This design was run with modified .lib files in place of the original ASAP7 PDK's. Gate delays, capacitances and power were changed (see the excerpt below), so these are not the results of the original ASAP7. The PDK's .lef, .gds and wire RC files are unchanged.

[config.mk]
export PLATFORM = asap7
export DESIGN_NAME = vga_timing
export DESIGN_NICKNAME = d
export VERILOG_FILES = /design/src/rtl/vga_timing.sv
export SDC_FILE = /design/constraint.sdc
export NUM_CORES = 1
export LEC_CHECK = 0
export ABC_AREA = 1
export BC_NLDM_LIB_FILES = /design/modified/asap7sc7p5t_AO_RVT_FF_nldm_211120.lib /design/modified/asap7sc7p5t_INVBUF_RVT_FF_nldm_220122.lib /design/modified/asap7sc7p5t_OA_RVT_FF_nldm_211120.lib /design/modified/asap7sc7p5t_SIMPLE_RVT_FF_nldm_211120.lib /design/modified/asap7sc7p5t_SEQ_RVT_FF_nldm_220123.lib
export BUFFER_PORTS_ARGS = -buffer_cell BUFx2_ASAP7_75t_R
export CAP_MARGIN = 15
export CORE_ASPECT_RATIO = 0.9
export CORE_UTILIZATION = 40
export CORNER = BC
export CTS_BUF_LIST = BUFx2_ASAP7_75t_R
export CTS_CLUSTER_SIZE = 16
export DETAILED_ROUTE_END_ITERATION = 10
export PLACE_DENSITY = 0.7
export SLEW_MARGIN = 5
export SYNTH_ARGS = -nofsm -noshare
export SYNTH_HDL_FRONTEND = slang
export SYNTH_SLANG_ARGS = --single-unit
[constraint.sdc]
# times in ps, capacitances in fF
create_clock -name clk -period 300 [get_ports clk]
set_input_delay 30 -clock clk [delete_from_list [all_inputs] [get_ports clk]]
set_output_delay 30 -clock clk [all_outputs]
set_load 5 [all_outputs]
[src/rtl/vga_timing.sv]
`default_nettype none
// ============================================================================
// Module   : vga_timing
// Brief    : 1440x900 display timing generator. Owns the pixel counters, drives
//            draw_x/draw_y, and registers colour and sync for the VGA pins.
// Revision : 1.0 - initial release
// ============================================================================
module vga_timing #(
    parameter int H_ACTIVE = 1440,
    parameter int H_FP     = 80,
    parameter int H_SYNC   = 152,
    parameter int H_BP     = 232,
    parameter int V_ACTIVE = 900,
    parameter int V_FP     = 3,
    parameter int V_SYNC   = 6,
    parameter int V_BP     = 25,
    parameter bit HS_POL   = 1'b0,
    parameter bit VS_POL   = 1'b1
) (
    input  logic        clk,
    input  logic        rst_n,
    input  logic [3:0]  pix_r,
    input  logic [3:0]  pix_g,
    input  logic [3:0]  pix_b,
    output logic [10:0] draw_x,
    output logic [9:0]  draw_y,
    output logic        active,
    output logic [3:0]  vga_r,
    output logic [3:0]  vga_g,
    output logic [3:0]  vga_b,
    output logic        hsync,
    output logic        vsync,
    output logic        frame_tick
);

    localparam int H_TOTAL_INT = H_ACTIVE + H_FP + H_SYNC + H_BP;
    localparam int V_TOTAL_INT = V_ACTIVE + V_FP + V_SYNC + V_BP;

    // Counters are 11/10 bits wide; larger totals cannot be represented.
    generate
        if (H_TOTAL_INT > 2048) begin : g_h_total_chk
            $error("vga_timing: H_TOTAL exceeds 2048");
        end
        if (V_TOTAL_INT > 1024) begin : g_v_total_chk
            $error("vga_timing: V_TOTAL exceeds 1024");
        end
    endgenerate

    localparam logic [10:0] H_LAST   = 11'(H_TOTAL_INT - 1);
    localparam logic [10:0] H_ACT    = 11'(H_ACTIVE);
    localparam logic [10:0] HS_START = 11'(H_ACTIVE + H_FP);
    localparam logic [10:0] HS_END   = 11'(H_ACTIVE + H_FP + H_SYNC);
    localparam logic [9:0]  V_LAST   = 10'(V_TOTAL_INT - 1);
    localparam logic [9:0]  V_ACT    = 10'(V_ACTIVE);
    localparam logic [9:0]  VS_START = 10'(V_ACTIVE + V_FP);
    localparam logic [9:0]  VS_END   = 10'(V_ACTIVE + V_FP + V_SYNC);

    logic [10:0] h_cnt_q, h_cnt_d;
    logic [9:0]  v_cnt_q, v_cnt_d;
    logic [3:0]  vga_r_q, vga_r_d;
    logic [3:0]  vga_g_q, vga_g_d;
    logic [3:0]  vga_b_q, vga_b_d;
    logic        hsync_q, hsync_d;
    logic        vsync_q, vsync_d;
    logic        frame_tick_q, frame_tick_d;
    logic        in_active;
    logic        in_hs_win;
    logic        in_vs_win;

    always_comb begin
        h_cnt_d = h_cnt_q + 11'd1;
        v_cnt_d = v_cnt_q;
        if (h_cnt_q == H_LAST) begin
            h_cnt_d = 11'd0;
            if (v_cnt_q == V_LAST) begin
                v_cnt_d = 10'd0;
            end else begin
                v_cnt_d = v_cnt_q + 10'd1;
            end
        end
    end

    assign in_active = (h_cnt_q < H_ACT) && (v_cnt_q < V_ACT);
    assign in_hs_win = (h_cnt_q >= HS_START) && (h_cnt_q < HS_END);
    assign in_vs_win = (v_cnt_q >= VS_START) && (v_cnt_q < VS_END);

    // Everything below is evaluated on the current count and lands on the pins
    // one edge later, keeping colour and sync mutually aligned.
    always_comb begin
        vga_r_d      = in_active ? pix_r : 4'd0;
        vga_g_d      = in_active ? pix_g : 4'd0;
        vga_b_d      = in_active ? pix_b : 4'd0;
        hsync_d      = in_hs_win ? HS_POL : ~HS_POL;
        vsync_d      = in_vs_win ? VS_POL : ~VS_POL;
        frame_tick_d = (h_cnt_q == 11'd0) && (v_cnt_q == V_ACT);
    end

    always_ff @(posedge clk or negedge rst_n) begin
        if (!rst_n) begin
            h_cnt_q      <= 11'd0;
            v_cnt_q      <= 10'd0;
            vga_r_q      <= 4'd0;
            vga_g_q      <= 4'd0;
            vga_b_q      <= 4'd0;
            hsync_q      <= ~HS_POL;
            vsync_q      <= ~VS_POL;
            frame_tick_q <= 1'b0;
        end else begin
            h_cnt_q      <= h_cnt_d;
            v_cnt_q      <= v_cnt_d;
            vga_r_q      <= vga_r_d;
            vga_g_q      <= vga_g_d;
            vga_b_q      <= vga_b_d;
            hsync_q      <= hsync_d;
            vsync_q      <= vsync_d;
            frame_tick_q <= frame_tick_d;
        end
    end

    assign draw_x     = h_cnt_q;
    assign draw_y     = v_cnt_q;
    assign active     = in_active;
    assign vga_r      = vga_r_q;
    assign vga_g      = vga_g_q;
    assign vga_b      = vga_b_q;
    assign hsync      = hsync_q;
    assign vsync      = vsync_q;
    assign frame_tick = frame_tick_q;

endmodule
`default_nettype wire

[asap7_excerpts/config.mk]
# Excerpt of asap7/config.mk
# A value set with ?= is a default, which the design's own settings replace.
export DONT_USE_CELLS          = *x1p*_ASAP7* *xp*_ASAP7*
export DONT_USE_CELLS          += SDF* ICG*
export MIN_ROUTING_LAYER       ?= M2
export MIN_CLK_ROUTING_LAYER   ?= M4
export MAX_ROUTING_LAYER       ?= M7
[asap7_excerpts/tech.lef]
# Excerpt of asap7/lef/asap7_tech_1x_201209.lef
LAYER M2
  TYPE ROUTING ;
  DIRECTION HORIZONTAL ;
  WIDTH 0.018 ;
  PITCH 0.045 0.036 ;
END M2
LAYER M3
  TYPE ROUTING ;
  DIRECTION VERTICAL ;
  PITCH 0.036 ;
  WIDTH 0.018 ;
END M3
LAYER M4
  TYPE ROUTING ;
  DIRECTION HORIZONTAL ;
  PITCH 0.048 ;
  WIDTH 0.024 ;
END M4
LAYER M5
  TYPE ROUTING ;
  DIRECTION VERTICAL ;
  PITCH 0.048 ;
  WIDTH 0.024 ;
END M5
LAYER M6
  TYPE ROUTING ;
  DIRECTION HORIZONTAL ;
  PITCH 0.064 ;
  WIDTH 0.032 ;
END M6
LAYER M7
  TYPE ROUTING ;
  DIRECTION VERTICAL ;
  PITCH 0.064 ;
  WIDTH 0.032 ;
  TYPE ROUTING ;
  DIRECTION VERTICAL ;
END M7
# Excerpt of asap7/lef/asap7sc7p5t_28_R_1x_220121a.lef
SITE asap7sc7p5t
  CLASS CORE ;
  SIZE 0.054 BY 0.270 ;
END asap7sc7p5t
[asap7_excerpts/setRC.tcl]
# Excerpt of asap7/setRC.tcl
# kohm/um and fF/um, for estimates until the routed wires are extracted.
set_layer_rc -layer M2 -resistance 4.62311E-02 -capacitance 1.84542E-01
set_layer_rc -layer M3 -resistance 3.63251E-02 -capacitance 1.53955E-01
set_layer_rc -layer M4 -resistance 2.03083E-02 -capacitance 1.89434E-01
set_layer_rc -layer M5 -resistance 1.93005E-02 -capacitance 1.71593E-01
set_layer_rc -layer M6 -resistance 1.18619E-02 -capacitance 1.76146E-01
set_layer_rc -layer M7 -resistance 1.25311E-02 -capacitance 1.47030E-01
set_wire_rc -signal -resistance 3.23151E-02 -capacitance 1.73323E-01
set_wire_rc -clock -resistance 5.13971E-02 -capacitance 1.44549E-01
[asap7_excerpts/modified/cells.lib]
/* modified .lib (not the original values) */
/* An excerpt, not the whole library; the values are the modified ones that the flow read. It holds,
   for a selection of cell families, the type with the most instances after synthesis of the first
   run. It also covers part of the worst setup path after synthesis of the first run. Delay tables
   are given for some arcs of that path, cut to the rows and columns near its slews and loads. The
   other tables are samples, cut to their first index points. Units and nominal conditions, the same
   in each file, are given once. Everything else is left out. */
/* /design/modified/asap7sc7p5t_AO_RVT_FF_nldm_211120.lib (modified) */
library (asap7sc7p5t_AO_RVT_FF_nldm_211120) {
  delay_model : table_lookup;
  capacitive_load_unit (1,ff);
  leakage_power_unit : "1pW";
  time_unit : "1ps";
  voltage_unit : "1V";
  nom_voltage : 0.77;
  lu_table_template (delay_template_7x7_x1) {
    variable_1 : input_net_transition;
    variable_2 : total_output_net_capacitance;
  }
  cell (AOI21x1_ASAP7_75t_R) {
    area : 0.11664;
    leakage_power () {
      value : 166.433;
    }
    pin (Y) {
      direction : output;
      function : "(!A1 * !B) + (!A2 * !B)";
      timing () {
        related_pin : "A1";
        timing_sense : negative_unate;
        timing_type : combinational;
        cell_rise (delay_template_7x7_x1) {
          index_1 ("5, 10, 20");
          index_2 ("0.36, 0.72, 1.44");
          values ( \
            "6.68432, 7.84489, 10.0562", \
            "7.73735, 9.02756, 11.2772", \
            "9.17808, 10.6637, 13.316" \
          );
        }
      }
    }
    pin (A1) {
      direction : input;
      capacitance : 1.21499;
    }
    pin (A2) {
      direction : input;
      capacitance : 1.06797;
    }
    pin (B) {
      direction : input;
      capacitance : 1.21679;
    }
  }
}
/* /design/modified/asap7sc7p5t_INVBUF_RVT_FF_nldm_220122.lib (modified) */
library (asap7sc7p5t_INVBUF_RVT_FF_nldm_211120) {
  lu_table_template (delay_template_7x7_x1) {
    variable_1 : input_net_transition;
    variable_2 : total_output_net_capacitance;
  }
  power_lut_template (power_template_7x7_x1) {
    variable_1 : input_transition_time;
    variable_2 : total_output_net_capacitance;
  }
  cell (BUFx6f_ASAP7_75t_R) {
    area : 0.1458;
    leakage_power () {
      value : 341.818;
    }
    pin (Y) {
      direction : output;
      function : "A";
      timing () {
        related_pin : "A";
        timing_sense : positive_unate;
        timing_type : combinational;
        cell_rise (delay_template_7x7_x1) {
          index_1 ("5, 10");
          index_2 ("2.88, 5.76, 11.52");
          values ( \
            "13.0801, 15.0676, 18.5045", \
            "14.9236, 16.901, 20.308" \
          );
        }
      }
    }
    pin (A) {
      direction : input;
      capacitance : 1.34649;
    }
  }
  cell (INVx1_ASAP7_75t_R) {
    area : 0.04374;
    leakage_power () {
      value : 86.4329;
    }
    pin (Y) {
      direction : output;
      function : "!A";
      internal_power () {
        related_pin : "A";
        rise_power (power_template_7x7_x1) {
          index_1 ("5, 10, 20");
          index_2 ("0.72, 1.44");
          values ( \
            "0.132697, 0.136666", \
            "0.127764, 0.130153", \
            "0.129487, 0.130421" \
          );
        }
      }
    }
    pin (A) {
      direction : input;
      capacitance : 0.656367;
    }
  }
  cell (INVx4_ASAP7_75t_R) {
    area : 0.08748;
    pin (Y) {
      direction : output;
      function : "!A";
      timing () {
        related_pin : "A";
        timing_sense : negative_unate;
        timing_type : combinational;
        cell_rise (delay_template_7x7_x1) {
          index_1 ("40, 80, 160");
          index_2 ("5.76, 11.52");
          values ( \
            "21.9599, 31.0333", \
            "29.5796, 41.6214", \
            "40.191, 56.4719" \
          );
        }
      }
    }
    pin (A) {
      direction : input;
      capacitance : 2.48957;
    }
  }
}
/* /design/modified/asap7sc7p5t_OA_RVT_FF_nldm_211120.lib (modified) */
library (asap7sc7p5t_OA_RVT_FF_nldm_211120) {
  lu_table_template (delay_template_7x7_x1) {
    variable_1 : input_net_transition;
    variable_2 : total_output_net_capacitance;
  }
  cell (OAI21x1_ASAP7_75t_R) {
    area : 0.11664;
    leakage_power () {
      value : 239.01;
    }
    pin (Y) {
      direction : output;
      function : "(!A1 * !A2) + (!B)";
      timing () {
        related_pin : "A1";
        timing_sense : negative_unate;
        timing_type : combinational;
        cell_rise (delay_template_7x7_x1) {
          index_1 ("5, 10");
          index_2 ("0.72, 1.44, 2.88");
          values ( \
            "9.75885, 12.2113, 16.9562", \
            "11.6858, 14.0997, 18.8591" \
          );
        }
      }
    }
    pin (A1) {
      direction : input;
      capacitance : 0.929407;
    }
    pin (A2) {
      direction : input;
      capacitance : 0.80919;
    }
    pin (B) {
      direction : input;
      capacitance : 1.03417;
    }
  }
}
/* /design/modified/asap7sc7p5t_SIMPLE_RVT_FF_nldm_211120.lib (modified) */
library (asap7sc7p5t_SIMPLE_RVT_FF_nldm_250407) {
  lu_table_template (delay_template_7x7) {
    variable_1 : input_net_transition;
    variable_2 : total_output_net_capacitance;
  }
  power_lut_template (power_template_7x7) {
    variable_1 : input_transition_time;
    variable_2 : total_output_net_capacitance;
  }
  cell (AND2x2_ASAP7_75t_R) {
    area : 0.08748;
    cell_leakage_power : 179.123;
    leakage_power () {
      value : 179.123;
    }
    pin (Y) {
      direction : output;
      function : "(A * B)";
      timing () {
        related_pin : "A";
        timing_sense : positive_unate;
        timing_type : combinational;
        cell_rise (delay_template_7x7) {
          index_1 ("5, 10");
          index_2 ("1.44, 2.88");
          values ( \
            "17.5918, 20.604", \
            "18.766, 21.7753" \
          );
        }
      }
      internal_power () {
        related_pin : "B";
        rise_power (power_template_7x7) {
          index_1 ("5, 10, 20");
          index_2 ("1.44, 2.88, 5.76");
          values ( \
            "0.5486, 0.56692, 0.584553", \
            "0.540305, 0.556318, 0.575735", \
            "0.529865, 0.53977, 0.560568" \
          );
        }
      }
    }
    pin (A) {
      direction : input;
      capacitance : 0.627735;
    }
    pin (B) {
      direction : input;
      capacitance : 0.640482;
    }
  }
  cell (AND3x1_ASAP7_75t_R) {
    area : 0.08748;
    pin (Y) {
      direction : output;
      function : "(A * B * C)";
      timing () {
        related_pin : "C";
        timing_sense : positive_unate;
        timing_type : combinational;
        cell_rise (delay_template_7x7) {
          index_1 ("10, 20, 40, 80");
          index_2 ("1.44, 2.88, 5.76, 11.52");
          values ( \
            "24.4852, 29.8307, 39.4206, 57.7346", \
            "25.9339, 31.2938, 40.9015, 59.2118", \
            "28.0939, 33.5449, 43.301, 61.6972", \
            "31.3877, 36.8824, 46.7045, 65.2236" \
          );
        }
      }
    }
    pin (A) {
      direction : input;
      capacitance : 0.725187;
    }
    pin (B) {
      direction : input;
      capacitance : 0.679816;
    }
    pin (C) {
      direction : input;
      capacitance : 0.716413;
    }
  }
  cell (NAND2x1_ASAP7_75t_R) {
    area : 0.08748;
    cell_leakage_power : 135.092;
    leakage_power () {
      value : 135.092;
    }
    pin (Y) {
      direction : output;
      function : "(!A) + (!B)";
      timing () {
        related_pin : "A";
        timing_sense : negative_unate;
        timing_type : combinational;
        cell_rise (delay_template_7x7) {
          index_1 ("5, 10");
          index_2 ("0.72, 1.44, 2.88");
          values ( \
            "9.22838, 11.6111, 16.2427", \
            "11.1788, 13.5758, 18.2389" \
          );
        }
      }
    }
    pin (A) {
      direction : input;
      capacitance : 1.06819;
    }
    pin (B) {
      direction : input;
      capacitance : 1.06974;
    }
  }
  cell (NOR2x2_ASAP7_75t_R) {
    area : 0.1458;
    cell_leakage_power : 187.167;
    leakage_power () {
      value : 187.167;
    }
    pin (Y) {
      direction : output;
      function : "(!A * !B)";
      timing () {
        related_pin : "A";
        timing_sense : negative_unate;
        timing_type : combinational;
        cell_rise (delay_template_7x7) {
          index_1 ("5, 10");
          index_2 ("1.44, 2.88");
          values ( \
            "13.1813, 16.9027", \
            "15.5008, 19.3517" \
          );
        }
      }
    }
    pin (A) {
      direction : input;
      capacitance : 2.06614;
    }
    pin (B) {
      direction : input;
      capacitance : 2.18205;
    }
  }
  cell (OR2x2_ASAP7_75t_R) {
    area : 0.08748;
    cell_leakage_power : 270.201;
    leakage_power () {
      value : 270.201;
    }
    pin (Y) {
      direction : output;
      function : "(A) + (B)";
      timing () {
        related_pin : "A";
        timing_sense : positive_unate;
        timing_type : combinational;
        cell_rise (delay_template_7x7) {
          index_1 ("5, 10");
          index_2 ("1.44, 2.88");
          values ( \
            "21.8541, 25.4577", \
            "24.2419, 27.8362" \
          );
        }
      }
    }
    pin (A) {
      direction : input;
      capacitance : 0.57986;
    }
    pin (B) {
      direction : input;
      capacitance : 0.577762;
    }
  }
  cell (TIEHIx1_ASAP7_75t_R) {
    area : 0.04374;
    cell_leakage_power : 1.79888;
    leakage_power () {
      value : 1.79888;
    }
    pin (H) {
      direction : output;
      function : "1";
    }
  }
  cell (XOR2x2_ASAP7_75t_R) {
    area : 0.16038;
    cell_leakage_power : 222.385;
    leakage_power () {
      value : 222.385;
    }
    pin (Y) {
      direction : output;
      function : "(A * !B) + (!A * B)";
      timing () {
        related_pin : "A";
        timing_sense : non_unate;
        timing_type : combinational;
        cell_rise (delay_template_7x7) {
          index_1 ("10, 20, 40");
          index_2 ("1.44, 2.88");
          values ( \
            "25.461, 28.1447", \
            "28.1058, 30.7917", \
            "32.0164, 34.681" \
          );
        }
      }
    }
    pin (A) {
      direction : input;
      capacitance : 1.05558;
    }
    pin (B) {
      direction : input;
      capacitance : 1.14664;
    }
  }
}
/* /design/modified/asap7sc7p5t_SEQ_RVT_FF_nldm_220123.lib (modified) */
library (asap7sc7p5t_SEQ_RVT_FF_nldm_220123) {
  lu_table_template (delay_template_7x7) {
    variable_1 : input_net_transition;
    variable_2 : total_output_net_capacitance;
  }
  power_lut_template (passive_power_template_7x1) {
    variable_1 : input_transition_time;
  }
  cell (DFFASRHQNx1_ASAP7_75t_R) {
    area : 0.37908;
    leakage_power () {
      value : 232.619;
    }
    pin (QN) {
      direction : output;
      function : "IQN";
      timing () {
        related_pin : "CLK";
        timing_sense : non_unate;
        timing_type : rising_edge;
        cell_fall (delay_template_7x7) {
          index_1 ("5, 10");
          index_2 ("5.76, 11.52");
          values ( \
            "78.382, 99.9767", \
            "80.5156, 102.11" \
          );
        }
      }
    }
    pin (CLK) {
      direction : input;
      capacitance : 0.543404;
      internal_power () {
        when : "(!D * !RESETN * !SETN * !QN)";
        rise_power (passive_power_template_7x1) {
          index_1 ("5, 10");
          values ( \
            "0.26091, 0.257135" \
          );
        }
      }
    }
    pin (D) {
      direction : input;
      capacitance : 0.673303;
    }
    pin (RESETN) {
      direction : input;
      capacitance : 0.867142;
    }
    pin (SETN) {
      direction : input;
      capacitance : 1.25762;
    }
    ff (IQN,IQNN) {
      clear : "!SETN";
      clocked_on : "CLK";
      next_state : "!D";
      preset : "!RESETN";
    }
  }
}
# results with the modified .lib
Word-level counts from Yosys, hierarchy flattened
Cells that the tools add are included.

Input bits: 14. Memory bits (writable): 0. Word-level logic and storage cells: 31. Memories: 0. Output and inout port bits: 37. Bits in latches: 0. Bits in registers: 36. Bits in read-only memories: 0.

Bitwise gates (word level): 0. Multiplexer cells: 7. Shift operators: 0. Add/subtract/negate cells: 2. Multipliers: 0. Eq/ne operators: 3. Order comparisons: 6. Divide/modulo/power cells: 0. Reductions and logical operators: 5.

Operator list (count): less-than comparator 11 bit, second input constant (2); == test 10 bit, second input constant (2); less-than comparator 10 bit, second input constant (2); two-way mux 4 bit (3); adder 11 x 1 -> 11 bit, second input constant (1); == test 11 bit, second input constant (1); >= comparator 11 bit, second input constant (1); zero test 11 bit (1); two-way mux 11 bit (1); adder 10 x 1 -> 10 bit, second input constant (1); >= comparator 10 bit, second input constant (1); two-way mux 10 bit (1); logical AND 1 bit (4); two-way mux 1 bit (2).

Logic depth before layout (Yosys ltp)
Gate-level depths: netlist of the first run.

Depth after elaboration: 3. Depth in mapped cells: 8.

Worst setup path after synthesis of the first run
OpenSTA, ideal clock, no wires.

Kind: reg-to-reg. Start: register h_cnt_q[4] (netlist: draw_x[4]). End: register h_cnt_q[8] (netlist: draw_x[8]). Cell stages (with the launch flop): 6. Data arrival time: 230.8 ps. Slack: 48.6 ps. Buffers on the path: 0. Library setup time: 20.6 ps. Cells stage by stage: DFFASRHQNx1 -> INVx4 -> AND3x1 -> AND3x1 -> XOR2x2 -> AND2x2.

Cells in the longest elaborated chain, start to end: 2. Elaborated cells on any way between the ends: 3. Classes of those cells: 1 x add/sub; 1 x eq/ne; 1 x mux.

Ends and longest elaborated chain: start: declaration (line 58) `logic [10:0] h_cnt_q, h_cnt_d;`; start signal: assignment (line 109) `h_cnt_q <= h_cnt_d;`; adder 11 x 1 -> 11 bit / == test 11 bit (equally long branches) (line 71, 73); two-way mux 11 bit * (line 73) `if (h_cnt_q == H_LAST) begin`; net h_cnt_d[8] (line 58).

Mark *: on every way through the listed nets, which the timed path passes. The rest lies on a longest branch. A chain may end at the register's enable or synchronous reset.

Final worst setup path of the first run
Start: register v_cnt_q[9] (netlist: draw_y[9]). End: output port active.

Cells in the longest elaborated chain, start to end: 2.

Ends and longest elaborated chain: start: declaration (line 59) `logic [9:0] v_cnt_q, v_cnt_d;`; start signal: assignment (line 110) `v_cnt_q <= v_cnt_d;`; less-than comparator 10 bit (line 83) `assign in_active = (h_cnt_q < H_ACT) && (v_cnt_q < V_ACT);`; logical AND 1 bit (line 83); end: declaration (line 27) `output logic active,`.

No other way between the ends.

The excerpt's cells in the synthesized netlist of the first run
Cells by type: DFFASRHQNx1 (count 36, area 13.647 sq um); INVx1 (count 30, area 1.312 sq um); AND2x2 (count 23, area 2.012 sq um); NAND2x1 (count 15, area 1.312 sq um); AND3x1 (count 12, area 1.050 sq um); NOR2x2 (count 9, area 1.312 sq um); AOI21x1 (count 9, area 1.050 sq um); OAI21x1 (count 7, area 0.816 sq um); XOR2x2 (count 6, area 0.962 sq um); OR2x2 (count 3, area 0.262 sq um); BUFx6f (count 2, area 0.292 sq um); INVx4 (count 2, area 0.175 sq um); TIEHIx1 (count 1, area 0.044 sq um); other types (22) (count 54, area 6.474 sq um); total (count 209, area 30.720 sq um).

Worst setup path after synthesis of the first run, arc by arc
OpenSTA, ideal clock, no wires.

Kind: reg-to-reg. Clock arrival at the launching flip-flop: 0.0 ps.

Arc by arc: DFFASRHQNx1 (timing arc CLK to QN, transitions rise to fall, input slew 0.0 ps, load 7.35 fF, arc delay 82.2 ps, output arrival 82.2 ps); INVx4 (timing arc A to Y, transitions fall to rise, input slew 66.3 ps, load 8.63 fF, arc delay 32.5 ps, output arrival 114.7 ps); AND3x1 (timing arc C to Y, transitions rise to rise, input slew 40.3 ps, load 3.92 fF, arc delay 37.1 ps, output arrival 151.8 ps); AND3x1 (timing arc C to Y, transitions rise to rise, input slew 33.5 ps, load 3.26 fF, arc delay 34.1 ps, output arrival 185.9 ps); XOR2x2 (timing arc A to Y, transitions rise to rise, input slew 29.0 ps, load 0.63 fF, arc delay 28.4 ps, output arrival 214.2 ps); AND2x2 (timing arc A to Y, transitions rise to rise, input slew 7.4 ps, load 0.67 fF, arc delay 16.6 ps, output arrival 230.8 ps).

Data arrival time: 230.8 ps. Required time: 279.4 ps. Slack: 48.6 ps.

# results with the modified .lib
==> metrics.log, run 1 <==
INFO  metric run_status = finished clean
INFO  metric synth.ff_latch_count = 36
INFO  metric port_buffers = 50
INFO  metric die-area = 116 um2
INFO  metric post-route-min-period = 284 ps
INFO  metric finalClockSkew = 5.22 ps
INFO  metric ios = 51
INFO  metric clk-insertion-delay-late = 48 ps
INFO  metric post_synth_num_cell_types = 35
INFO  metric design_power_total = 210 uW
INFO  metric multiInputGateArea = 14.4 um2
INFO  metric drc = 0
INFO  metric vias_per_cell = 5.68
INFO  metric finalNonFillerCells = 385
INFO  metric critical_path_class = reg -> out
INFO  metric cp.required = 270 ps
INFO  metric ys_seq_area_share = 44.4%
INFO  metric worst-path-max-fanout = 3
INFO  metric number_of_rows_created_at_floorplan = 30
INFO  metric clk_path_buf_depth = 2
INFO  metric cts_max_level = 2
INFO  metric start_util = 41.3%
INFO  metric synthesis.yosys.warnings = 1
INFO  metric area_fraction_in_compound_gates_after_synthesis = 10.4%
INFO  metric vias = 2,188
INFO  metric flow.area_growth_from_synthesis = 29.9%
INFO  metric detailroute.wirelength.m4 = 46 um
INFO  metric routedLengthm2 = 215 um
INFO  metric critical_path.max_stage_delay = 79 ps
INFO  metric pin_count_of_the_biggest_net_entering_global_routing = 26
INFO  metric chipHeight = 10.3 um
INFO  metric grt_usage = 6.69%
INFO  metric dr.first_iter.drc_count = 61
INFO  metric path_cells = NOR2x2 -> NAND2x1 -> OAI21x1 -> AOI21x1 -> BUFx2
INFO  metric cts_repair_resize_count = 0
INFO  metric critPathSlowestCell = DFFASRHQNx1_ASAP7_75t_R
INFO  metric tritoncts = built
INFO  metric finalSetupViolCount = 0
INFO  metric timing.final.max_slew_violations = 0
INFO  metric drtPass1Iterations = 2
INFO  metric max_cap_viol_count = 0
INFO  metric m3_routed_length = 299 um
INFO  metric most-common-layout-cells = BUFx2_ASAP7_75t_R, DFFASRHQNx1_ASAP7_75t_R, TIEHIx1_ASAP7_75t_R
INFO  metric worst_pin_slew = 85.2 ps
INFO  metric tritoncts.num_buffers = 5
INFO  metric wire_per_inst = 1.55 um
INFO  metric rsz0062_at_grt = no
INFO  metric worst_setup_path_end_kind = output port
INFO  metric leakagePower = 0.0372 uW
INFO  metric element_type_at_the_critical_path_start = register
INFO  metric buffers_and_inverters_on_the_worst_path = 1
INFO  metric pwr_per_cell_area = 5270 nW/um2
INFO  metric antennaDiodeCount = 0
INFO  metric gpl.final_weighted_congestion = 0.515
INFO  metric post_synth.cell_area_avg = 0.147 um2
INFO  metric final_common_cell = BUFx2_ASAP7_75t_R
INFO  metric core_area = 74.4 um2
INFO  metric synthCells = 209
INFO  metric maximum_clock_frequency = 3.52 GHz
INFO  metric die_w = 11.2 um
INFO  metric netlist_area = 30.7 um2
INFO  metric path_clk_slew = 34 ps
INFO  metric seqCellArea = 13.6 um2
INFO  metric drt.antenna.violating_nets = 0
INFO  metric synthAdderAreaFrac = 0%
INFO  metric critical_path.top_delay_family = flip-flops
INFO  metric place.detailed.instances = 356
INFO  metric final_hold_viol_count = 0
INFO  metric crit_arrival = 254 ps
INFO  metric total_neg_setup_slack = 0 ps
INFO  metric relSlewSlack = 73.4%
INFO  metric vdd.ir_drop.worst = 1640 uV
INFO  metric finalCoreUtilization = 53.6%
INFO  metric post_synthesis_simple_gate_area_fraction = 32.1%
INFO  metric nNetsFinal = 338
INFO  metric ctsRootBufferMaster = BUFx2_ASAP7_75t_R
INFO  metric synth_comb_area_leader = simple AND/OR/NAND/NOR gates
INFO  metric finalCritPeriodShare = 94.6%
INFO  metric place_hpwl = 464 um
INFO  metric num-fill-cells = 419
INFO  metric clkSinkCount = 36
INFO  metric totalWireLength = 598 um
INFO  metric wire_length_of_the_first_global_routing_pass = 987 um
INFO  metric synth_xor_area_share = 4.22%
INFO  metric number_of_global_route_vias_before_repair = 2,142
INFO  metric global_route_total_overflow = 0
INFO  metric holdCritPathClass = in -> reg
INFO  metric drive_above_1_share = 45.8%
==> path summary, 6_finish.rpt <==
path | startpoint | to | slack [ps] | cells after the start
max | draw_y[9] | active | 16 | 5
min | pix_r[0] | vga_r[0] | 3 | 3
max reg2reg | draw_x[1] | draw_y[6] | 28 | 5
min reg2reg | draw_y[8] | draw_y[8] | 61 | 1
max in group asynchronous | rst_n | hsync | 258 | 3
min in group asynchronous | rst_n | draw_y[5] | 4 | 3
==> Yosys cell counts, drive strengths merged <==
library cell / count / share of area, %
NOR2: 13 / 5.4
OR4: 2 / 0.66
AND2: 24 / 7.0
AOI21: 9 / 3.4
AND4: 4 / 1.4
AOI22: 1 / 0.47
TIEHI: 1 / 0.14
AOI211: 1 / 0.57
OAI21: 7 / 2.7
INV: 41 / 7.2
OR2: 3 / 0.85
XOR2: 7 / 3.7
DFFASRHQN: 36 / 44
BUF: 4 / 1.5
AO21: 8 / 2.3
OA21: 2 / 0.66
NAND3: 11 / 6.2
NAND2: 19 / 6.2
AND3: 14 / 4.4
AO32: 1 / 0.38
XNOR2: 1 / 0.52
==> logic make-up after synthesis <==
logic type                after synthesis
buffers and inverters                  45
DFF                                    36
xor gates and xnor gates                8
and+or+nand+nor                        90
other                                   1
AOI/OAI and AO/OA                      29
==> per-stage QoR <==
step	hold slack [ps]	worst slack [ps]	area (um2)
2_1_floorplan	-5.85	48.6	32.3
3_3_place_gp	30.1	36.6	37.7
3_5_place_dp	30.2	36.4	37.7
4_1_cts	1.23	16.0	39.7
5_1_grt	0.0226	6.45	39.9
6_report	2.88	16.2	39.9
==> layout make-up <==
type	count	share of cell area [%]
inverter	41	5.52
timing repair buffer	77	14.4
tap	60	4.39
clock inverter	3	0.585
multi-input combinational	127	36.0
clock buffer	5	0.914
sequential	36	34.2
tie	36	3.95
==> tightest hold or removal path, delay by kind of cell <==
family / cells / cell delay [ps]
buffers and inverters: 2 / 26
and+or+nand+nor: 1 / 15
==> metal layers <==
metal	global-route usage, %	vias to the layer above	share of wire, %
M1	-	842	-
M6	0	0	0
M2	14.1	1189	36
M7	0	-	0
M4	2.05	40	7.7
M3	13.6	117	50
M5	2.90	0	6.2
==> sequential cells by signal (all words and copies together) (netlist names) <==
register and cells:
frame_tick 1, vga_g 4, draw_x 11, hsync 1, vsync 1, vga_r 4, vga_b 4, draw_y 10
==> where the power goes <==
group	internal (uW)	total, uW	switching (uW)
sequential	94.7	95.6	0.891
combinational	8.47	27.0	18.5
clock	18.5	87.7	69.2
total	122	210	88.6
==> what timing repair did <==
item | 4_1_cts | 5_1_grt
setup endpoints to repair | 1 | 0
hold buffers | 14 | 3
setup buffers | 4 | 0
hold endpoints to repair | 23 | 3
(Power assumes the default switching activity.)
==> run 2, diff against run 1 <==
CAP_MARGIN = 20   (was 15)
CORE_MARGIN = 2   (was not set)
CTS_CLUSTER_DIAMETER = 8   (was not set)
# results with the modified .lib
==> run 2 against run 1 <==
  * Critical path depth is the same
  * Sequential share of layout area is 0.54 points lower
  * Fmax rose by 1.0%
  * Non-clock buffer count is 7 higher
  * Die area is 41% higher
  * Cell area increased by 1.6%
  * Power rose by 1.6%
  * Critical endpoint unchanged
==> metrics.log, run 2 (synthesis results as in run 1) <==
INFO  metric run_status = finished clean
INFO  metric die-area = 163 um2 (+41%)
INFO  metric number_of_stages_on_the_worst_setup_path = 5 (unchanged)
INFO  metric finalSetupViolCount = 0 (unchanged)
INFO  metric critical_path.top_delay_family = flip-flops
INFO  metric total_neg_setup_slack = 0 ps (unchanged)
INFO  metric worst_pin_slew = 80.7 ps (-4.49 ps)
INFO  metric critPathSlowestCell = DFFASRHQNx1_ASAP7_75t_R
INFO  metric buffers_and_inverters_on_the_worst_path = 1 (unchanged)
INFO  metric crit_arrival = 251 ps (-3 ps)
INFO  metric clk-insertion-delay-late = 48 ps (about the same)
INFO  metric finalNonFillerCells = 392 (+1.8%)
INFO  metric worst-r2r-cell-count = 5 (unchanged)
INFO  metric core_area = 74.4 um2 (unchanged)
INFO  metric final_hold_viol_count = 0 (unchanged)
INFO  metric maximum_clock_frequency = 3.56 GHz (+1.0%)
INFO  metric ios = 51 (unchanged)
INFO  metric antennaDiodeCount = 0 (unchanged)
INFO  metric flow.area_growth_from_synthesis = 31.9%
INFO  metric most-common-layout-cells = BUFx2_ASAP7_75t_R, DFFASRHQNx1_ASAP7_75t_R, TIEHIx1_ASAP7_75t_R
INFO  metric place_hpwl = 502 um (+8.4%)
INFO  metric reg2reg_to = draw_y[6]
INFO  metric leakagePower = 0.0384 uW (+3.2%)
INFO  metric tritoncts = built
INFO  metric gpl.final_weighted_congestion = 0.548 (+6.5%)
INFO  metric holdCritPathClass = in -> reg
INFO  metric timing.critical_path.to = active
INFO  metric largest_register_ff_count = 11 (unchanged)
INFO  metric nNetsFinal = 345 (+2.1%)
INFO  metric critical_path_class = reg -> out
INFO  metric drc = 0 (unchanged)
INFO  metric pin_count_of_the_biggest_net_entering_global_routing = 26 (unchanged)
INFO  metric cts_max_level = 2 (unchanged)
INFO  metric die_w = 13.2 um (+18%)
INFO  metric tritoncts.num_buffers = 5 (unchanged)
INFO  metric drtPass1Iterations = 3 (+1)
INFO  metric worst_setup_path_end_kind = output port
INFO  metric final_common_cell = BUFx2_ASAP7_75t_R
INFO  metric path_clk_slew = 35 ps (about the same)
INFO  metric number_of_global_route_vias_before_repair = 2,018 (-5.8%)
INFO  metric ctsRootBufferMaster = BUFx2_ASAP7_75t_R
INFO  metric max_cap_viol_count = 0 (unchanged)
INFO  metric finalCritPeriodShare = 93.6% (-0.96 points)
INFO  metric element_type_at_the_critical_path_start = register
INFO  metric setup.worst_path.start = draw_y[8]
INFO  metric finalHoldWorstSlack = 2.11 ps (-0.762 ps)
INFO  metric drive_above_1_share = 47.3% (+1.4 points)
INFO  metric pwr_per_cell_area = 5270 nW/um2 (about the same)
INFO  metric grt_usage = 4.83% (-1.9 points)
INFO  metric relSlewSlack = 74.8% (+1.4 points)
INFO  metric critical_path.max_stage_delay = 79 ps (about the same)
INFO  metric cp.required = 270 ps (about the same)
INFO  metric global_route_total_overflow = 0 (unchanged)
INFO  metric post-route-min-period = 281 ps (-2.88 ps)
INFO  metric drt.antenna.violating_nets = 0 (unchanged)
INFO  metric wire_per_inst = 1.63 um (+5.1%)
INFO  metric timing.final.max_slew_violations = 0 (unchanged)
INFO  metric number_of_rows_created_at_floorplan = 30 (unchanged)
INFO  metric wire_length_of_the_first_global_routing_pass = 1030 um (+4.0%)
INFO  metric finalClockSkew = 5.04 ps (-0.182 ps)
INFO  metric dp_worst_setup_slack = 36.2 ps (-0.134 ps)
INFO  metric chipHeight = 12.3 um (+19%)
INFO  metric clk_path_buf_depth = 2 (unchanged)
INFO  metric rsz0062_at_grt = no
INFO  metric clkSinkCount = 36 (unchanged)
INFO  metric design_power_total = 214 uW (+1.6%)
INFO  metric path_cells = NOR2x2 -> AOI22x1 -> OAI21x1 -> AOI21x1 -> BUFx2
INFO  metric timing.rr.start = draw_x[0]
INFO  metric worst-path-max-fanout = 4 (+1)
INFO  metric regToRegSetupSlack = 31 ps (+3 ps)
INFO  metric totalWireLength = 640 um (+7.0%)
INFO  metric place.detailed.instances = 354 (-0.56%)
INFO  metric vdd.ir_drop.worst = 1370 uV (-16%)
INFO  metric vias = 2,130 (-2.7%)
INFO  metric dr.first_iter.drc_count = 33 (-46%)
INFO  metric postLayoutSetupSlackWorst = 19.1 ps (+2.88 ps)
INFO  metric port_buffers = 50 (unchanged)
INFO  metric start_util = 41.3% (unchanged)
INFO  metric vias_per_cell = 5.43 (-4.4%)
-- run 2: cell types whose count changed in the layout (fill, tap and decap cells not counted) --
| cell | delta |
|---|---|
| INVx4_ASAP7_75t_R | -1 |
| BUFx3_ASAP7_75t_R | +4 |
| BUFx2_ASAP7_75t_R | +3 |
| INVx5_ASAP7_75t_R | +1 |
| NOR2x1_ASAP7_75t_R | -1 |
| NOR2x2_ASAP7_75t_R | +1 |
-- run 2: metrics by stage --
stage	utilization (%)	area (um2)
6_report	54.5	40.5
5_1_grt	54.5	40.5
4_1_cts	53.3	39.7
3_5_place_dp	50.5	37.5
3_3_place_gp	50.5	37.5
2_1_floorplan	-	32.3
-- run 2: per-layer routing --
layer  GRT usage, %  vias up  routed length, um
M5             2.51        0                 52
M4             1.53       38                 52
M3             9.29      108                299
M6                0        0                  0
M2             10.4     1128                236
M1                -      856                  -
M7                0        -                  0
-- run 2: final cells by class --
| class | instances | area (um2) |
|---|---|---|
| Clock buffer | 5 | 0.365 |
| Clock inverter | 3 | 0.248 |
| Fill cell | 393 | 33.8 |
| Inverter | 41 | 2.20 |
| Multi-Input combinational cell | 127 | 14.4 |
| Sequential cell | 36 | 13.6 |
| Tap cell | 60 | 1.75 |
| Tie cell | 36 | 1.57 |
| Timing Repair Buffer | 84 | 6.33 |
-- run 2: how the worst min path moves through the flow --
stage | startpoint | cells past startpoint | endpoint | slack, ps
after floorplan | rst_n | 0 | hsync | -6
after global placement | rst_n | 1 | vga_r[1] | 30
after detailed placement | rst_n | 1 | vga_r[1] | 30
after CTS | pix_g[2] | 3 | vga_g[2] | 0.4
after global routing | pix_r[1] | 3 | vga_r[1] | 0.4
final | pix_r[0] | 3 | vga_r[0] | 2
-- run 2: where the power goes --
group / leakage, uW / total, uW / internal [uW] / switching (uW)
sequential: 0.00482 / 95.6 / 94.7 / 0.852
combinational: 0.0329 / 27.5 / 8.84 / 18.6
clock: 0.000760 / 90.6 / 19.2 / 71.4
total: 0.0384 / 214 / 123 / 90.9
-- run 2: what timing repair did --
action,CTS,global route
setup buffers,5,5
hold buffers,14,6
pin swaps,1,1
hold endpoints to repair,23,8
resized for setup,1,0
gates cloned,0,0
endpoints found under the setup margin,1,1
-- run 2: worst reg2reg max path, delay by kind of cell, from the launching register on --
family           cells  stage delay, ps
XOR/XNOR             1              16
flip-flops           1              87
AND/OR/NAND/NOR      4             149
==> run 3, diff against run 2 <==
==> constraint.sdc (replaced) <==
# times in ps, capacitances in fF
create_clock -name clk -period 300 [get_ports clk]
set_input_delay 15 -clock clk [delete_from_list [all_inputs] [get_ports clk]]
set_output_delay 15 -clock clk [all_outputs]
set_load 5 [all_outputs]
# results with the modified .lib
==> run 3 against run 2 <==
  * Critical path depth unchanged
  * Critical endpoint unchanged
  * First-iteration DRC count increased by 3.0%
  * Hold slack got worse by 0.10 ps
  * Register-to-register slack got worse by 2 ps
  * Routed wire length up 3.3%
==> metrics.log, run 3 (synthesis results as in run 1) <==
INFO  metric tritoncts = built
INFO  metric critical_path.max_stage_delay = 90 ps (+11 ps)
INFO  metric critPathSlowestCell = DFFASRHQNx1_ASAP7_75t_R
INFO  metric maximum_clock_frequency = 3.58 GHz (+0.62%)
INFO  metric post-route-min-period = 279 ps (-1.74 ps)
INFO  metric nNetsFinal = 353 (+2.3%)
INFO  metric dr.first_iter.drc_count = 34 (+3.0%)
INFO  metric final_hold_viol_count = 0 (unchanged)
INFO  metric totalWireLength = 661 um (+3.3%)
INFO  metric m3_routed_length = 332 um (+11%)
INFO  metric critical_path_class = reg -> out
INFO  metric ios = 51 (unchanged)
INFO  metric die-area = 163 um2 (unchanged)
INFO  metric drtPass1Iterations = 4 (+1)
INFO  metric flow.area_growth_from_synthesis = 33.6%
INFO  metric grt_usage = 5.04% (+0.20 points)
INFO  metric place_hpwl = 503 um (about the same)
INFO  metric path_cells = AND2x2 -> AND3x1 -> OAI21x1 -> AOI21x1 -> BUFx2
INFO  metric drt.antenna.violating_nets = 0 (unchanged)
INFO  metric global_route_total_overflow = 0 (unchanged)
INFO  metric critical_path.top_delay_family = flip-flops
INFO  metric max_cap_viol_count = 0 (unchanged)
INFO  metric worst_pin_slew = 82.5 ps (+1.82 ps)
INFO  metric timing.final.max_slew_violations = 0 (unchanged)
INFO  metric antennaDiodeCount = 0 (unchanged)
INFO  metric clk_path_buf_depth = 2 (unchanged)
INFO  metric leakagePower = 0.0382 uW (-0.68%)
INFO  metric timing.hold.worst_path_depth = 4 (+1)
INFO  metric pin_count_of_the_biggest_net_entering_global_routing = 26 (unchanged)
INFO  metric relSlewSlack = 74.2% (-0.57 points)
INFO  metric finalSetupViolCount = 0 (unchanged)
INFO  metric drc = 0 (unchanged)
INFO  metric wire_length_of_the_first_global_routing_pass = 1060 um (+3.4%)
INFO  metric holdCritPathClass = in -> reg
INFO  metric clkSinkCount = 36 (unchanged)
INFO  metric vdd.ir_drop.worst = 1880 uV (+37%)
INFO  metric total_neg_setup_slack = 0 ps (unchanged)
INFO  metric crit_arrival = 264 ps (+13 ps)
INFO  metric detailroute.wirelength.m4 = 44 um (-15%)
INFO  metric cp.required = 285 ps (+15 ps)
INFO  metric cts_max_level = 2 (unchanged)
INFO  metric routedLengthm2 = 239 um (+1.3%)
INFO  metric worst-path-max-fanout = 6 (+2)
INFO  metric tritoncts.num_buffers = 5 (unchanged)
INFO  metric clk-insertion-delay-late = 48 ps (about the same)
INFO  metric chipHeight = 12.3 um (unchanged)
INFO  metric die_w = 13.2 um (unchanged)
INFO  metric drive_above_1_share = 48.5% (+1.2 points)
INFO  metric finalClockSkew = 4.42 ps (-0.619 ps)
INFO  metric design_power_total = 215 uW (+0.84%)
INFO  metric number_of_stages_on_the_worst_setup_path = 5 (unchanged)
INFO  metric number_of_global_route_vias_before_repair = 2,137 (+5.9%)
INFO  metric ctsRootBufferMaster = BUFx2_ASAP7_75t_R
INFO  metric topRoutingLayerUsed = M5
INFO  metric worst-r2r-cell-count = 5 (unchanged)
INFO  metric vias = 2,181 (+2.4%)
INFO  metric pwr_per_cell_area = 5250 nW/um2 (-0.37%)
INFO  metric worst_setup_path_end_kind = output port
INFO  metric port_buffers = 50 (unchanged)
INFO  metric gpl.final_weighted_congestion = 0.550 (+0.22%)
INFO  metric final_common_cell = BUFx2_ASAP7_75t_R
INFO  metric rsz0062_at_grt = no
INFO  metric start_util = 41.3% (unchanged)
INFO  metric wire_per_inst = 1.65 um (+1.2%)
INFO  metric most-common-layout-cells = BUFx2_ASAP7_75t_R, DFFASRHQNx1_ASAP7_75t_R, TIEHIx1_ASAP7_75t_R
INFO  metric path_clk_slew = 33 ps (about the same)
INFO  metric vias_per_cell = 5.45 (+0.35%)
INFO  metric element_type_at_the_critical_path_start = register
INFO  metric core_area = 74.4 um2 (unchanged)
INFO  metric finalCritPeriodShare = 93.1% (-0.58 points)
INFO  metric largest_register_ff_count = 11 (unchanged)
INFO  metric number_of_rows_created_at_floorplan = 30 (unchanged)
INFO  metric run_status = finished clean
INFO  metric buffers_and_inverters_on_the_worst_path = 1 (unchanged)
[run 3: cell types whose count changed in the layout (fill, tap and decap cells not counted)]
cell and delta:
BUFx2_ASAP7_75t_R +13, BUFx3_ASAP7_75t_R -5, INVx4_ASAP7_75t_R +1, INVx5_ASAP7_75t_R -1
[run 3: power by group]
group	internal, uW	switching, uW	leakage, uW	total, uW
registers	94.7	0.843	0.00482	95.6
logic	10.5	20.0	0.0326	30.5
clock network	18.5	70.9	0.000717	89.4
total	124	91.8	0.0382	215
[run 3: worst reg2reg max path: stages (launching register included)]
cell and delay [ps]:
DFFASRHQNx1_ASAP7_75t_R 87, NOR2x2_ASAP7_75t_R 48, AND2x4_ASAP7_75t_R 38, NAND3x2_ASAP7_75t_R 27, OR2x2_ASAP7_75t_R 37, XOR2x1_ASAP7_75t_R 17
[run 3: area by class of cell]
type | count | area [um2]
fillers | 398 | 33.3
clock inverters | 3 | 0.233
flip-flops and latches | 36 | 13.6
clock buffers | 5 | 0.365
tie cells | 36 | 1.57
multi-input cells | 127 | 14.4
inverters | 41 | 2.20
well taps | 60 | 1.75
repair buffers | 92 | 6.84
[run 3: per-stage QoR]
stage	setup WS (ps)	util [%]	hold WS, ps	cell area [um2]	cells
6_report	20.8	55.2	2.01	41.0	400
5_1_grt	10.4	55.2	0.248	41.0	400
4_1_cts	0.642	54.6	0.520	40.6	395
3_5_place_dp	35.6	50.2	14.0	37.4	352
3_3_place_gp	35.1	50.2	14.0	37.4	352
2_1_floorplan	48.6	-	-20.9	32.3	244
[run 3: repair_timing]
item / in CTS / in global routing
hold buffers: 30 / 3
hold endpoints to repair: 23 / 3
endpoints found under the setup margin: 1 / 1
gates resized for setup: 1 / 0
pin swaps: 1 / 0
setup buffers: 5 / 2
[run 3: path summary, 6_finish.rpt]
path	from	endpoint	slack, ps
setup / recovery	draw_y[5]	active	21
hold / removal	pix_b[1]	vga_b[1]	2
setup reg to reg	draw_x[0]	draw_y[6]	29
hold reg to reg	draw_y[8]	draw_y[8]	62
max in group asynchronous	rst_n	hsync	245
min in group asynchronous	rst_n	draw_x[5]	14
[run 3: layer usage]
metal  vias to the layer above  GRT usage, %
M1                         871             -
M6                           0             0
M5                           0          2.28
M3                          99          10.4
M2                        1168          10.2
M7                           -             0
M4                          43          1.55
